## config.mk

```make
export PLATFORM = ihp-sg13g2
export DESIGN_NAME = pe_buffer_writer
export DESIGN_NICKNAME = d
export VERILOG_FILES = /design/src/rtl/pe_buffer_pkg.sv /design/src/rtl/pe_lane_mapper.sv /design/src/rtl/pe_buffer_writer.sv
export SDC_FILE = /design/constraint.sdc
export NUM_CORES = 1
export LEC_CHECK = 0
export BUFFER_PORTS_ARGS = -buffer_cell sg13g2_buf_4
export CORE_MARGIN = 20
export CORE_UTILIZATION = 47
export DETAILED_ROUTE_END_ITERATION = 10
export GPL_TIMING_DRIVEN = 0
export PLACE_DENSITY = 0.82
export SLEW_MARGIN = 15
export SYNTH_ARGS = -nofsm -noshare
export SYNTH_HDL_FRONTEND = slang
export SYNTH_SLANG_ARGS = --single-unit
export TNS_END_PERCENT = 10
```

## constraint.sdc

```tcl
create_clock -name clk -period 1.43 [get_ports clk]
set_input_delay 0.143 -clock clk [delete_from_list [all_inputs] [get_ports clk]]
set_output_delay 0.143 -clock clk [all_outputs]
set_load 0.01 [all_outputs]
```

## src/rtl/pe_buffer_pkg.sv

```systemverilog
// Shared definitions for the PE-buffer writer and controller: FSM states and
// the segment/beat geometry helpers derived from the block parameters.
package pe_buffer_pkg;

    typedef enum logic [2:0] {
        IDLE,
        WAIT_RDY,
        STREAM,
        SWITCH,
        SETTLE_W
    } pe_state_t;

    // Counter width able to hold 0..value-1; never narrower than one bit.
    function automatic int pb_log2(input int value);
        int w;
        w = 1;
        while ((1 << w) < value) begin
            w = w + 1;
        end
        return w;
    endfunction

    // Segments per output row.
    function automatic int pb_segs(input int hout, input int iw);
        return hout / iw;
    endfunction

    // Beats needed to cover every row FIFO of a bank once per segment.
    function automatic int pb_beats(input int ih, input int bi);
        return (ih + bi - 1) / bi;
    endfunction

endpackage

```

## src/rtl/pe_lane_mapper.sv

```systemverilog
// Combinational lane decode: which write lanes land on a real row FIFO for
// the current row_base, and which FIFO each one targets.
module pe_lane_mapper
    import pe_buffer_pkg::*;
#(
    parameter int Ih          = 29,
    parameter int Bi          = 4,
    parameter int ROWID_WIDTH = 6
) (
    input  logic [ROWID_WIDTH-1:0]         row_base,
    output logic [Bi-1:0]                  lane_valid,
    output logic [Bi-1:0][ROWID_WIDTH-1:0] lane_row
);

    for (genvar gi = 0; gi < Bi; gi++) begin : g_lane
        // One extra bit so row_base+lane cannot wrap past Ih.
        logic [ROWID_WIDTH:0] row_sum;

        assign row_sum          = {1'b0, row_base} + (ROWID_WIDTH + 1)'(gi);
        assign lane_valid[gi]   = (row_sum < (ROWID_WIDTH + 1)'(Ih));
        assign lane_row[gi]     = lane_valid[gi] ? row_sum[ROWID_WIDTH-1:0] : '0;
    end

endmodule

```

## src/rtl/pe_buffer_writer.sv

```systemverilog
// Streams Bi row segments per beat into the fill bank of a double-buffered
// PE row-FIFO array, then flips banks once a whole group has been written.
module pe_buffer_writer
    import pe_buffer_pkg::*;
#(
    parameter int DATA_WIDTH  = 8,
    parameter int HOUT        = 56,
    parameter int Ih          = 29,
    parameter int Iw          = 7,
    parameter int Bi          = 4,
    parameter int ROWID_WIDTH = 6,
    parameter int SETTLE      = 2
) (
    input  logic                                   clk,
    input  logic                                   rst,
    input  logic                                   in_valid,
    output logic                                   in_ready,
    input  logic [Bi-1:0][Iw-1:0][DATA_WIDTH-1:0]  in_data,
    input  logic                                   buffer_ready,
    output logic                                   pe_buffer_switch,
    output logic [Bi-1:0]                          pe_buffer_fifo_we,
    output logic [Bi-1:0][ROWID_WIDTH-1:0]         BI_rowID,
    output logic [Bi-1:0][Iw-1:0][DATA_WIDTH-1:0]  pe_buffer_input,
    output logic                                   group_done,
    output logic [15:0]                            group_cnt
);

    localparam int SEGS  = pb_segs(HOUT, Iw);
    localparam int SEG_W = pb_log2(SEGS);
    localparam int SET_W = pb_log2(SETTLE + 1);

    pe_state_t                      state_reg;
    logic [SEG_W-1:0]               seg_reg;
    logic [ROWID_WIDTH-1:0]         row_base_reg;
    logic [SET_W-1:0]               settle_cnt_reg;

    logic [Bi-1:0]                  lane_valid;
    logic [Bi-1:0][ROWID_WIDTH-1:0] lane_row;
    logic                           accept;
    logic                           last_row_beat;
    logic                           last_beat;

    assign in_ready      = (state_reg == STREAM);
    assign accept        = in_valid && in_ready;
    assign last_row_beat = (int'(row_base_reg) + Bi >= Ih);
    assign last_beat     = last_row_beat && (int'(seg_reg) == SEGS - 1);

    pe_lane_mapper #(
        .Ih          (Ih),
        .Bi          (Bi),
        .ROWID_WIDTH (ROWID_WIDTH)
    ) u_lane_mapper (
        .row_base   (row_base_reg),
        .lane_valid (lane_valid),
        .lane_row   (lane_row)
    );

    // group_done/group_cnt update on the edge that enters SWITCH, so the pulse
    // coincides with the final write; the bank flips on the edge leaving it.
    always_ff @(posedge clk) begin
        if (rst) begin
            state_reg        <= IDLE;
            seg_reg          <= '0;
            row_base_reg     <= '0;
            settle_cnt_reg   <= '0;
            pe_buffer_switch <= 1'b0;
            group_done       <= 1'b0;
            group_cnt        <= '0;
        end else begin
            group_done <= 1'b0;
            case (state_reg)
                IDLE: begin
                    state_reg <= WAIT_RDY;
                end
                WAIT_RDY: begin
                    if (buffer_ready) begin
                        state_reg <= STREAM;
                    end
                end
                STREAM: begin
                    if (accept) begin
                        if (last_row_beat) begin
                            row_base_reg <= '0;
                            seg_reg      <= last_beat ? '0 : seg_reg + SEG_W'(1);
                        end else begin
                            row_base_reg <= row_base_reg + ROWID_WIDTH'(Bi);
                        end
                        if (last_beat) begin
                            state_reg  <= SWITCH;
                            group_done <= 1'b1;
                            group_cnt  <= group_cnt + 16'd1;
                        end
                    end
                end
                SWITCH: begin
                    pe_buffer_switch <= ~pe_buffer_switch;
                    settle_cnt_reg   <= '0;
                    state_reg        <= SETTLE_W;
                end
                SETTLE_W: begin
                    if (int'(settle_cnt_reg) + 1 >= SETTLE) begin
                        state_reg <= WAIT_RDY;
                    end else begin
                        settle_cnt_reg <= settle_cnt_reg + SET_W'(1);
                    end
                end
                default: begin
                    state_reg <= IDLE;
                end
            endcase
        end
    end

    // Write port: registered copy of the accepted beat, zero on idle lanes.
    always_ff @(posedge clk) begin
        if (rst || !accept) begin
            pe_buffer_fifo_we <= '0;
            BI_rowID          <= '0;
            pe_buffer_input   <= '0;
        end else begin
            for (int m = 0; m < Bi; m++) begin
                pe_buffer_fifo_we[m] <= lane_valid[m];
                BI_rowID[m]          <= lane_row[m];
                pe_buffer_input[m]   <= lane_valid[m] ? in_data[m] : '0;
            end
        end
    end

endmodule

```

==> metrics.md, run 1 <==
| Metric | Value |
|---|---|
| Period minus WS final | 1.39 ns |
| Worst Skew | 0.0188 ns |
| # fillers | 767 |
| Pin slew with the least headroom to its limit | 0.328 ns |
| Synth cell count leaders | dfrbpq_1, and2_1, buf_1, nor2_1, buf_8 |
| WL/cell | 42.7 µm |
| Fmax | 0.720 GHz |
| Biggest register | pe_buffer_input |
| Ys Warns | 1 |
| DP Area | 26700 µm² |
| CTS tree | built |
| H-tree depth | 3 |
| Synth Instances | 691 |
| Num CTS Buffers | 43 |
| I/O Buffers | 490 |
| Endpoints failing hold | 0 |
| Detailed Route WL | 75500 µm |
| Tcrit/Tclk final | 0.972 |
| Largest area contributor in the netlist | dfrbpq_1 |
| CP required | 1.61 ns |
| Initial antenna violation count | 0 |
| Clk root buf | buf_8 |
| Die Height | 232 µm |
| Number of diodes | 0 |
| Dpl hpwl | 39900 µm |
| Pwr dens | 568 nW/µm² |
| Synth cell types | 32 |
| Slew headroom | 0.869 |
| Top cell type's share of synthesized area | 0.753 |
| Vias | 9726 |
| Final Max Tran Viols | 0 |
| Final Cell Area | 32900 µm² |
| Layout Nets | 1992 |
| Initial Util | 0.479 |
| Share of layout cells above drive strength 1 | 0.343 |
| Starting DRT DRC Count | 926 |
| Grt total ovfl | 0 |
| Total clock sinks | 267 |
| Final setup fails | 0 |
| Synth Register Bits | 267 |
| Tapcell count | 0 |
| Dpl ws | -0.669 ns |
| Via density | 5.50 |
| Biggest regs | pe_buffer_input: 224 flops, group_cnt: 16 flops, BI_rowID: 11 flops |
| First-pass detailed-route iteration total | 5 |
| Leak Pwr | 666 nW |
| Max-Cap Viols | 0 |
| Syn Area/Cell | 25.1 µm² |
| Post-synthesis sequential area ratio | 0.753 |
| Worst IR Drop VDD | 12800 µV |
| Fin Setup TNS | 0 ns |
| Mapped cell area | 17400 µm² |
| Max reg flops | 224 |
| FP Rows | 50 |
| Max Root-Sink Buffers | 3 |
| Clk slew on worst S/H paths | 0.03 ns |
| Crit Path Max Fanout | 8 |
| GPL Wtd Cong | 0.638 |
| Final Power | 18.7 mW |
| CP endpoint kind | flip-flop |
| Die area | 53900 µm² |
| Crit path DAT | 1.57 ns |
| Hold WC Path Type | in -> reg |
| Die width | 232 µm |
| First-pass GRT wire length | 97300 µm |
| Synth-to-layout area growth | 89.2% |
| Finished Core Util | 0.906 |
| Worst-Skew Late Latency | 0.31 ns |
| Number of max-fanout violations in the final report | 0 |
| CP Launch Type | flip-flop |
| Top FF cell, synth | dfrbpq_1 |
| Largest net degree at the start of global routing | 9 |
| Status | completed |
| Remaining antenna violation count | 0 |
| IO Count | 499 |
| Top post-synthesis cells by area | dfrbpq_1, and2_1, buf_8, buf_1, nor2_1 |
| Core Area | 36300 µm² |
| DRC | 0 |
| CP Class | reg -> reg |
| Final WS setup | 0.0404 ns |
| Top-count cell post-synth | dfrbpq_1 |
| Vias in the first global route | 9713 |
| Total Routing Usage GR | 0.170 |
metal layers:
layer   vias up  routed length (µm)  part of all wire  GRT usage
Metal5        -                  15           0.00020          0
Metal4        4                5500             0.073     0.0155
Metal3      520               29500              0.39      0.230
Metal2     4946               40500              0.54      0.463
Metal1     4256                   -                 -          -
cell type report:
type                       instances  area, µm²  share of cell area
multi-input combinational        357       3430               0.104
timing repair buffer             758      11400               0.347
buffer                            55        826              0.0251
inverter                           7       38.1             0.00116
clock buffer                      50       2070              0.0630
tie                              275       2000              0.0607
sequential                       267      13100               0.398
path summary, 6_finish.rpt:
path              depth (start not counted)         startpoint                   end  slack (ns)
hold / removal                            2       in_data[165]  pe_buffer_input[165]        0.03
setup reg to reg                          8       state_reg[2]   pe_buffer_input[16]        0.04
setup / recovery                          8       state_reg[2]   pe_buffer_input[16]        0.04
hold reg to reg                           2  settle_cnt_reg[1]     settle_cnt_reg[1]        0.32
layout by cell type, fill, tap and decap left out, types with 5 or more instances in the layout:
cell / Yosys / routed
and2_2: 0 / 6
buf_1: 25 / 49
dfrbpq_1: 267 / 265
and2_1: 239 / 233
tiehi: 1 / 267
nor3_1: 7 / 7
buf_2: 7 / 10
a21oi_1: 9 / 8
dlygate4sd3_1: 0 / 222
mux2_1: 9 / 9
buf_8: 19 / 42
buf_4: 6 / 494
o21ai_1: 8 / 8
nor2_1: 23 / 23
tielo: 1 / 8
buf_16: 1 / 46
nand4_1: 5 / 5
nand2_1: 7 / 7
nor2b_1: 11 / 11
inv_1: 7 / 7
nand3_1: 10 / 10
through the flow:
| step | instances | hold WS (ns) |
|---|---|---|
| after floorplan | 964 | 0.230 |
| after global placement | 1454 | 0.268 |
| after detailed placement | 1485 | 0.267 |
| after CTS | 1757 | 0.00414 |
| after global routing | 1769 | 0.00155 |
| final | 1769 | 0.0278 |
kinds of logic after synthesis:
logic type                after synthesis  synth area share
and+or+nand+nor                       322             0.171
DFF                                   267             0.753
buffers and inverters                  65            0.0497
AOI/OAI and AO/OA                      18           0.00971
muxes                                   9           0.00940
xor gates and xnor gates                8           0.00668
other                                   2          0.000836
worst max-delay path, cell delays in order, from the launching register on:
cell and delay, ns:
dfrbpq_2 0.18, buf_8 0.07, or2_2 0.14, nor3_2 0.13, buf_8 0.11, buf_1 0.11
buf_1 0.13, buf_1 0.21, and2_1 0.16
power by group:
group	internal, mW	switching (mW)	total (mW)
clock	4.62	2.57	7.19
sequential	10.2	0.0242	10.2
combinational	0.763	0.474	1.24
timing repair:
action / 4_1_cts / 5_1_grt
hold buffers: 219 / 3
setup buffers: 5 / 10
pin swaps: 7 / 10
gates resized for setup: 56 / 18
endpoints found under the hold margin: 219 / 3
endpoints found under the setup margin: 166 / 135
(Power assumes the default switching activity.)
==> inputs of run 2 (changes only) <==
- GPL_TIMING_DRIVEN: 0 -> 1
- clock period: 1.43 -> 1.5 ns (I/O delays scaled with it)
==> run 2 against run 1 <==
Against the previous run:
- sequential cell count is the same
- design area shrank 3.1%
- combinational power shrank 12%
- via count shrank 5.5%
- total power shrank 5.5%
- cell count shrank 2.2%
- routed wire length shrank 7.5%
==> metrics.md, run 2 (same netlist as run 1, synthesis figures left out) <==
| Metric | Value |
|---|---|
| Hold WC Path Type | in -> reg |
| Vias | 9193 (-5.5%) |
| Worst-Skew Late Latency | 0.32 ns (about the same) |
| FP Rows | 50 (unchanged) |
| Worst Skew | 0.0186 ns (-0.000195 ns) |
| CP required | 1.67 ns (+0.06 ns) |
| Via density | 5.31 (-3.3%) |
| Clk slew on worst S/H paths | 0.03 ns (about the same) |
| Final Cell Area | 31800 µm² (-3.1%) |
| CP Class | reg -> reg |
| Commonest non-fill, non-tap cells in the layout | buf_4, dfrbpq_1, tiehi, and2_1, dlygate4sd3_1 |
| Final cell count without fillers | 1730 (-2.2%) |
| CP endpoint kind | flip-flop |
| Final Max Tran Viols | 0 (unchanged) |
| Pwr dens | 554 nW/µm² (-2.5%) |
| Biggest register | pe_buffer_input |
| Fmax | 0.701 GHz (-2.7%) |
| Final setup fails | 0 (unchanged) |
| Dpl hpwl | 39000 µm (-2.2%) |
| Largest net degree at the start of global routing | 9 (unchanged) |
| WL/cell | 40.4 µm (-5.4%) |
| Detailed Route WL | 69900 µm (-7.5%) |
| Synth-to-layout area growth | 83.2% |
| Crit path DAT | 1.60 ns (+0.03 ns) |
| CP Launch Type | flip-flop |
| Total clock sinks | 267 (unchanged) |
| Starting DRT DRC Count | 750 (-19%) |
| Die area | 53900 µm² (unchanged) |
| Max Root-Sink Buffers | 3 (unchanged) |
| Share of layout cells above drive strength 1 | 0.320 (-0.0229) |
| RSZ-0062 raised after global routing | false |
| First-pass GRT wire length | 93000 µm (-4.4%) |
| Endpoints failing hold | 0 (unchanged) |
| Dpl ws | 0.00566 ns (+0.675 ns) |
| Min Hold Slack | 0.0304 ns (+0.00255 ns) |
| IO Count | 499 (unchanged) |
| Clk root buf | buf_8 |
| Num CTS Buffers | 43 (unchanged) |
| DP Area | 26200 µm² (-2.0%) |
| Register Area | 13100 µm² (about the same) |
| Die Height | 232 µm (unchanged) |
| Die width | 232 µm (unchanged) |
| Vias in the first global route | 9276 (-4.5%) |
| Dpl cells | 1460 (-1.7%) |
| Number of max-fanout violations in the final report | 0 (unchanged) |
| Number of diodes | 0 (unchanged) |
| Multi-input combinational cell area | 3420 µm² (-0.48%) |
| Final WS setup | 0.0726 ns (+0.0321 ns) |
| First-pass detailed-route iteration total | 5 (unchanged) |
| Length of routed Metal4 wiring | 4260 µm (-23%) |
| Final Power | 17.6 mW (-5.5%) |
| Pin slew with the least headroom to its limit | 0.299 ns (-0.0290 ns) |
| Total Routing Usage GR | 0.162 (-0.00777) |
| Core Area | 36300 µm² (unchanged) |
| Max-Cap Viols | 0 (unchanged) |
| Fin Setup TNS | 0 ns (unchanged) |
| DRC | 0 (unchanged) |
| Status | completed |
| GPL Wtd Cong | 0.641 (+0.45%) |
| Crit Path Max Fanout | 8 (unchanged) |
| Max reg flops | 224 (unchanged) |
| Grt total ovfl | 0 (unchanged) |
| Metal3 WL post-DR | 26600 µm (-9.7%) |
| # fillers | 890 (+16%) |
| WL Metal2 | 39000 µm (-3.8%) |
| H-tree depth | 3 (unchanged) |
| I/O Buffers | 490 (unchanged) |
| Layout Nets | 1953 (-2.0%) |
| Tapcell count | 0 (unchanged) |
| Biggest regs | pe_buffer_input: 224 flops, group_cnt: 16 flops, BI_rowID: 11 flops |
| Slew headroom | 0.881 (+0.0116) |
| Initial antenna violation count | 0 (unchanged) |
| CTS tree | built |
| Finished Core Util | 0.877 (-0.0285) |
| Leak Pwr | 691 nW (+3.7%) |
| Worst IR Drop VDD | 8240 µV (-36%) |
| Period minus WS final | 1.43 ns (+0.0379 ns) |
| Most common cell after layout, fill and taps aside | buf_4 |
| Remaining antenna violation count | 0 (unchanged) |
| Initial Util | 0.479 (unchanged) |
| Tcrit/Tclk final | 0.952 (-0.0201) |
[run 2: changes by cell type in the layout (fill, tap and decap cells not counted), sizes merged]
cell         previous run  this run
dlygate4sd3           222       220
buf                   641       604
[run 2: routing by layer]
layer	share of wire	GRT usage
Metal3	0.38	0.217
Metal2	0.56	0.445
Metal4	0.061	0.0152
Metal5	0.000086	0
[run 2: final timing paths]
check / startpoint / end / slack, ns / depth (start not counted)
max reg2reg: state_reg[0] / pe_buffer_input[3] / 0.07 / 6
max: state_reg[0] / pe_buffer_input[3] / 0.07 / 6
min reg2reg: settle_cnt_reg[1] / settle_cnt_reg[1] / 0.28 / 2
min: in_data[93] / pe_buffer_input[93] / 0.03 / 2
[run 2: worst max-delay path, stage by stage (launching register included)]
cell and delay [ns]:
dfrbpq_1 0.22, or2_1 0.19, nor3_2 0.12, buf_1 0.17, buf_1 0.19, buf_1 0.23, and2_1 0.17
[run 2: cell type report]
type / count / share of cell area
clock buffer: 50 / 0.0651
timing repair buffer: 774 / 0.353
multi-input combinational: 357 / 0.107
sequential: 267 / 0.411
inverter: 7 / 0.00120
tie: 275 / 0.0627
[run 2: repair_timing]
item / in CTS / in global routing
setup buffers: 0 / 0
endpoints found under the hold margin: 213 / 7
hold buffers: 213 / 7
gates resized for setup: 1 / 0
endpoints found under the setup margin: 3 / 0
[run 2: where the power goes]
part / switching, mW / total, mW / internal (mW)
logic: 0.411 / 1.09 / 0.681
clock network: 2.37 / 6.77 / 4.40
registers: 0.0268 / 9.76 / 9.73
==> inputs of run 3 (changes only) <==
- SETUP_SLACK_MARGIN: default -> 0.15
==> run 3 against run 2 <==
Against the previous run:
- sequential cell count unchanged
- sequential share of layout area decreased by 0.086 points
- critical path depth increased by 1
- sequential power about the same
- first-iteration DRC count increased by 28%
- clock power increased by 1%
- via count increased by 3.9%
- register-to-register slack improved by 0.08 ns
- core utilization increased by 0.19 points
- highest routed layer unchanged
==> metrics.md, run 3 (same netlist as run 1, synthesis figures left out) <==
| Metric | Value |
|---|---|
| Status | completed |
| First-pass GRT wire length | 93100 µm (about the same) |
| Biggest regs | pe_buffer_input: 224 flops, group_cnt: 16 flops, BI_rowID: 11 flops |
| Initial Util | 0.479 (unchanged) |
| Remaining antenna violation count | 0 (unchanged) |
| Starting DRT DRC Count | 961 (+28%) |
| Die width | 232 µm (unchanged) |
| Largest net degree at the start of global routing | 9 (unchanged) |
| First-pass detailed-route iteration total | 5 (unchanged) |
| Total clock sinks | 267 (unchanged) |
| Hold path cells | 2 (unchanged) |
| Number of diodes | 0 (unchanged) |
| Worst path slowest cell | dfrbpq_1 |
| Max reg flops | 224 (unchanged) |
| Dpl hpwl | 39000 µm (unchanged) |
| Most common cell after layout, fill and taps aside | buf_4 |
| Final Max Tran Viols | 0 (unchanged) |
| Num CTS Buffers | 43 (unchanged) |
| Crit Path Max Fanout | 8 (unchanged) |
| Number of max-fanout violations in the final report | 0 (unchanged) |
| Synth-to-layout area growth | 83.6% |
| Slew headroom | 0.882 (+0.000927) |
| FP Rows | 50 (unchanged) |
| Total Routing Usage GR | 0.162 (about the same) |
| Tcrit/Tclk final | 0.898 (-0.0533) |
| Worst hold start | in_data[93] |
| Fin Setup TNS | 0 ns (unchanged) |
| Dpl cells | 1460 (unchanged) |
| Core Area | 36300 µm² (unchanged) |
| Pwr dens | 555 nW/µm² (+0.31%) |
| H-tree depth | 3 (unchanged) |
| Via density | 5.52 (+3.8%) |
| Clk root buf | buf_8 |
| Max Root-Sink Buffers | 3 (unchanged) |
| Vias | 9552 (+3.9%) |
| Final setup fails | 0 (unchanged) |
| Worst r2r src | state_reg[0] |
| Initial antenna violation count | 0 (unchanged) |
| I/O Buffers | 490 (unchanged) |
| Crit path DAT | 1.52 ns (-0.08 ns) |
| WL/cell | 42.2 µm (+4.4%) |
| CP Class | reg -> reg |
| Worst Skew | 0.0167 ns (-0.00186 ns) |
| WHS Endpoint | pe_buffer_input[93] |
| Worst-Skew Late Latency | 0.32 ns (about the same) |
| Worst IR Drop VDD | 8760 µV (+6.3%) |
| CP Launch Type | flip-flop |
| Detailed Route WL | 73100 µm (+4.5%) |
| End of the worst register-to-register path | pe_buffer_input[100] |
| Layout Nets | 1955 (+0.10%) |
| Pin slew with the least headroom to its limit | 0.297 ns (-0.00232 ns) |
| CP required | 1.68 ns (about the same) |
| Die Height | 232 µm (unchanged) |
| Endpoints failing hold | 0 (unchanged) |
| CP endpoint kind | flip-flop |
| Grt total ovfl | 0 (unchanged) |
| Die area | 53900 µm² (unchanged) |
| Period minus WS final | 1.35 ns (-0.0799 ns) |
| Vias in the first global route | 9280 (+0.043%) |
| CTS tree | built |
| Biggest register | pe_buffer_input |
| DRC | 0 (unchanged) |
| Hold WC Path Type | in -> reg |
| Final cell count without fillers | 1732 (+0.12%) |
| Share of layout cells above drive strength 1 | 0.323 (+0.00309) |
| GPL Wtd Cong | 0.641 (unchanged) |
| Fmax | 0.742 GHz (+5.9%) |
| Worst R2R Path Depth | 7 (+1) |
| CP peak stage delay | 0.22 ns (about the same) |
| IO Count | 499 (unchanged) |
| Leak Pwr | 686 nW (-0.60%) |
| Max-Cap Viols | 0 (unchanged) |
| Tapcell count | 0 (unchanged) |
| Commonest non-fill, non-tap cells in the layout | buf_4, dfrbpq_1, tiehi, and2_1, dlygate4sd3_1 |
| Clk slew on worst S/H paths | 0.03 ns (about the same) |
| Worst R2R Setup Slack | 0.15 ns (+0.08 ns) |
| RSZ-0062 raised after global routing | true |
| Cell Chain, Critical Path | or2_1 -> nor3_2 -> and2_2 -> buf_16 -> buf_2 -> buf_1 -> and2_1 |
## run 3: timing repair
| item | CTS | global route |
|---|---|---|
| resized for setup | 1 | 4 |
| setup endpoints to repair | 160 | 61 |
| setup buffers | 1 | 1 |
| endpoints found under the hold margin | 213 | 7 |
| gates cloned | 0 | 0 |
| hold buffers | 213 | 7 |
| pin swaps | 0 | 1 |
## run 3: per-stage QoR
stage                      util  instance area [µm²]  hold WS (ns)  setup slack [ns]  total power [mW]
final                     0.879                31900        0.0323             0.152              17.7
after global routing      0.879                31900      0.000831            0.0843              18.0
after CTS                 0.875                31800      0.000108             0.163              17.3
after detailed placement  0.721                26200         0.276           0.00566              10.4
after global placement    0.721                26200         0.271            0.0430              10.4
after floorplan               -                19400         0.237             0.311              10.0
## run 3: power breakdown
group | total [mW] | switching (mW) | internal, mW
logic | 1.11 | 0.425 | 0.683
clock network | 6.85 | 2.45 | 4.40
registers | 9.76 | 0.0280 | 9.73
## run 3: worst max-delay path, delay by kind of cell (launching register included)
kind	cells	cell delay, ns
buffers and inverters	3	0.38
and+or+nand+nor	4	0.61
DFF	1	0.22
## run 3: final cells by class
class | instances | area (µm²)
Clock buffer | 50 | 2070
Fill cell | 891 | 4390
Tie cell | 275 | 2000
Multi-Input combinational cell | 357 | 3420
Timing Repair Buffer | 776 | 11300
Inverter | 7 | 38.1
Sequential cell | 267 | 13100
## run 3: worst max path at each step
stage	startpoint	to	slack, ns	depth (start not counted)
floorplan	group_cnt[6]	group_cnt[14]	0.31	5
global placement	state_reg[2]	pe_buffer_input[118]	0.04	6
detailed placement	state_reg[2]	pe_buffer_input[82]	0.006	6
CTS	state_reg[0]	pe_buffer_input[3]	0.16	6
global route	state_reg[0]	pe_buffer_input[101]	0.08	7
finish	state_reg[0]	pe_buffer_input[100]	0.15	7
## run 3: routing by layer
metal   part of all wire  vias up  wire [µm]  GRT usage
Metal1                 -     4184          -          -
Metal2              0.55     4851      40400      0.445
Metal3              0.37      513      27300      0.217
Metal4             0.072        4       5250     0.0152
Metal5           0.00070        -         51          0
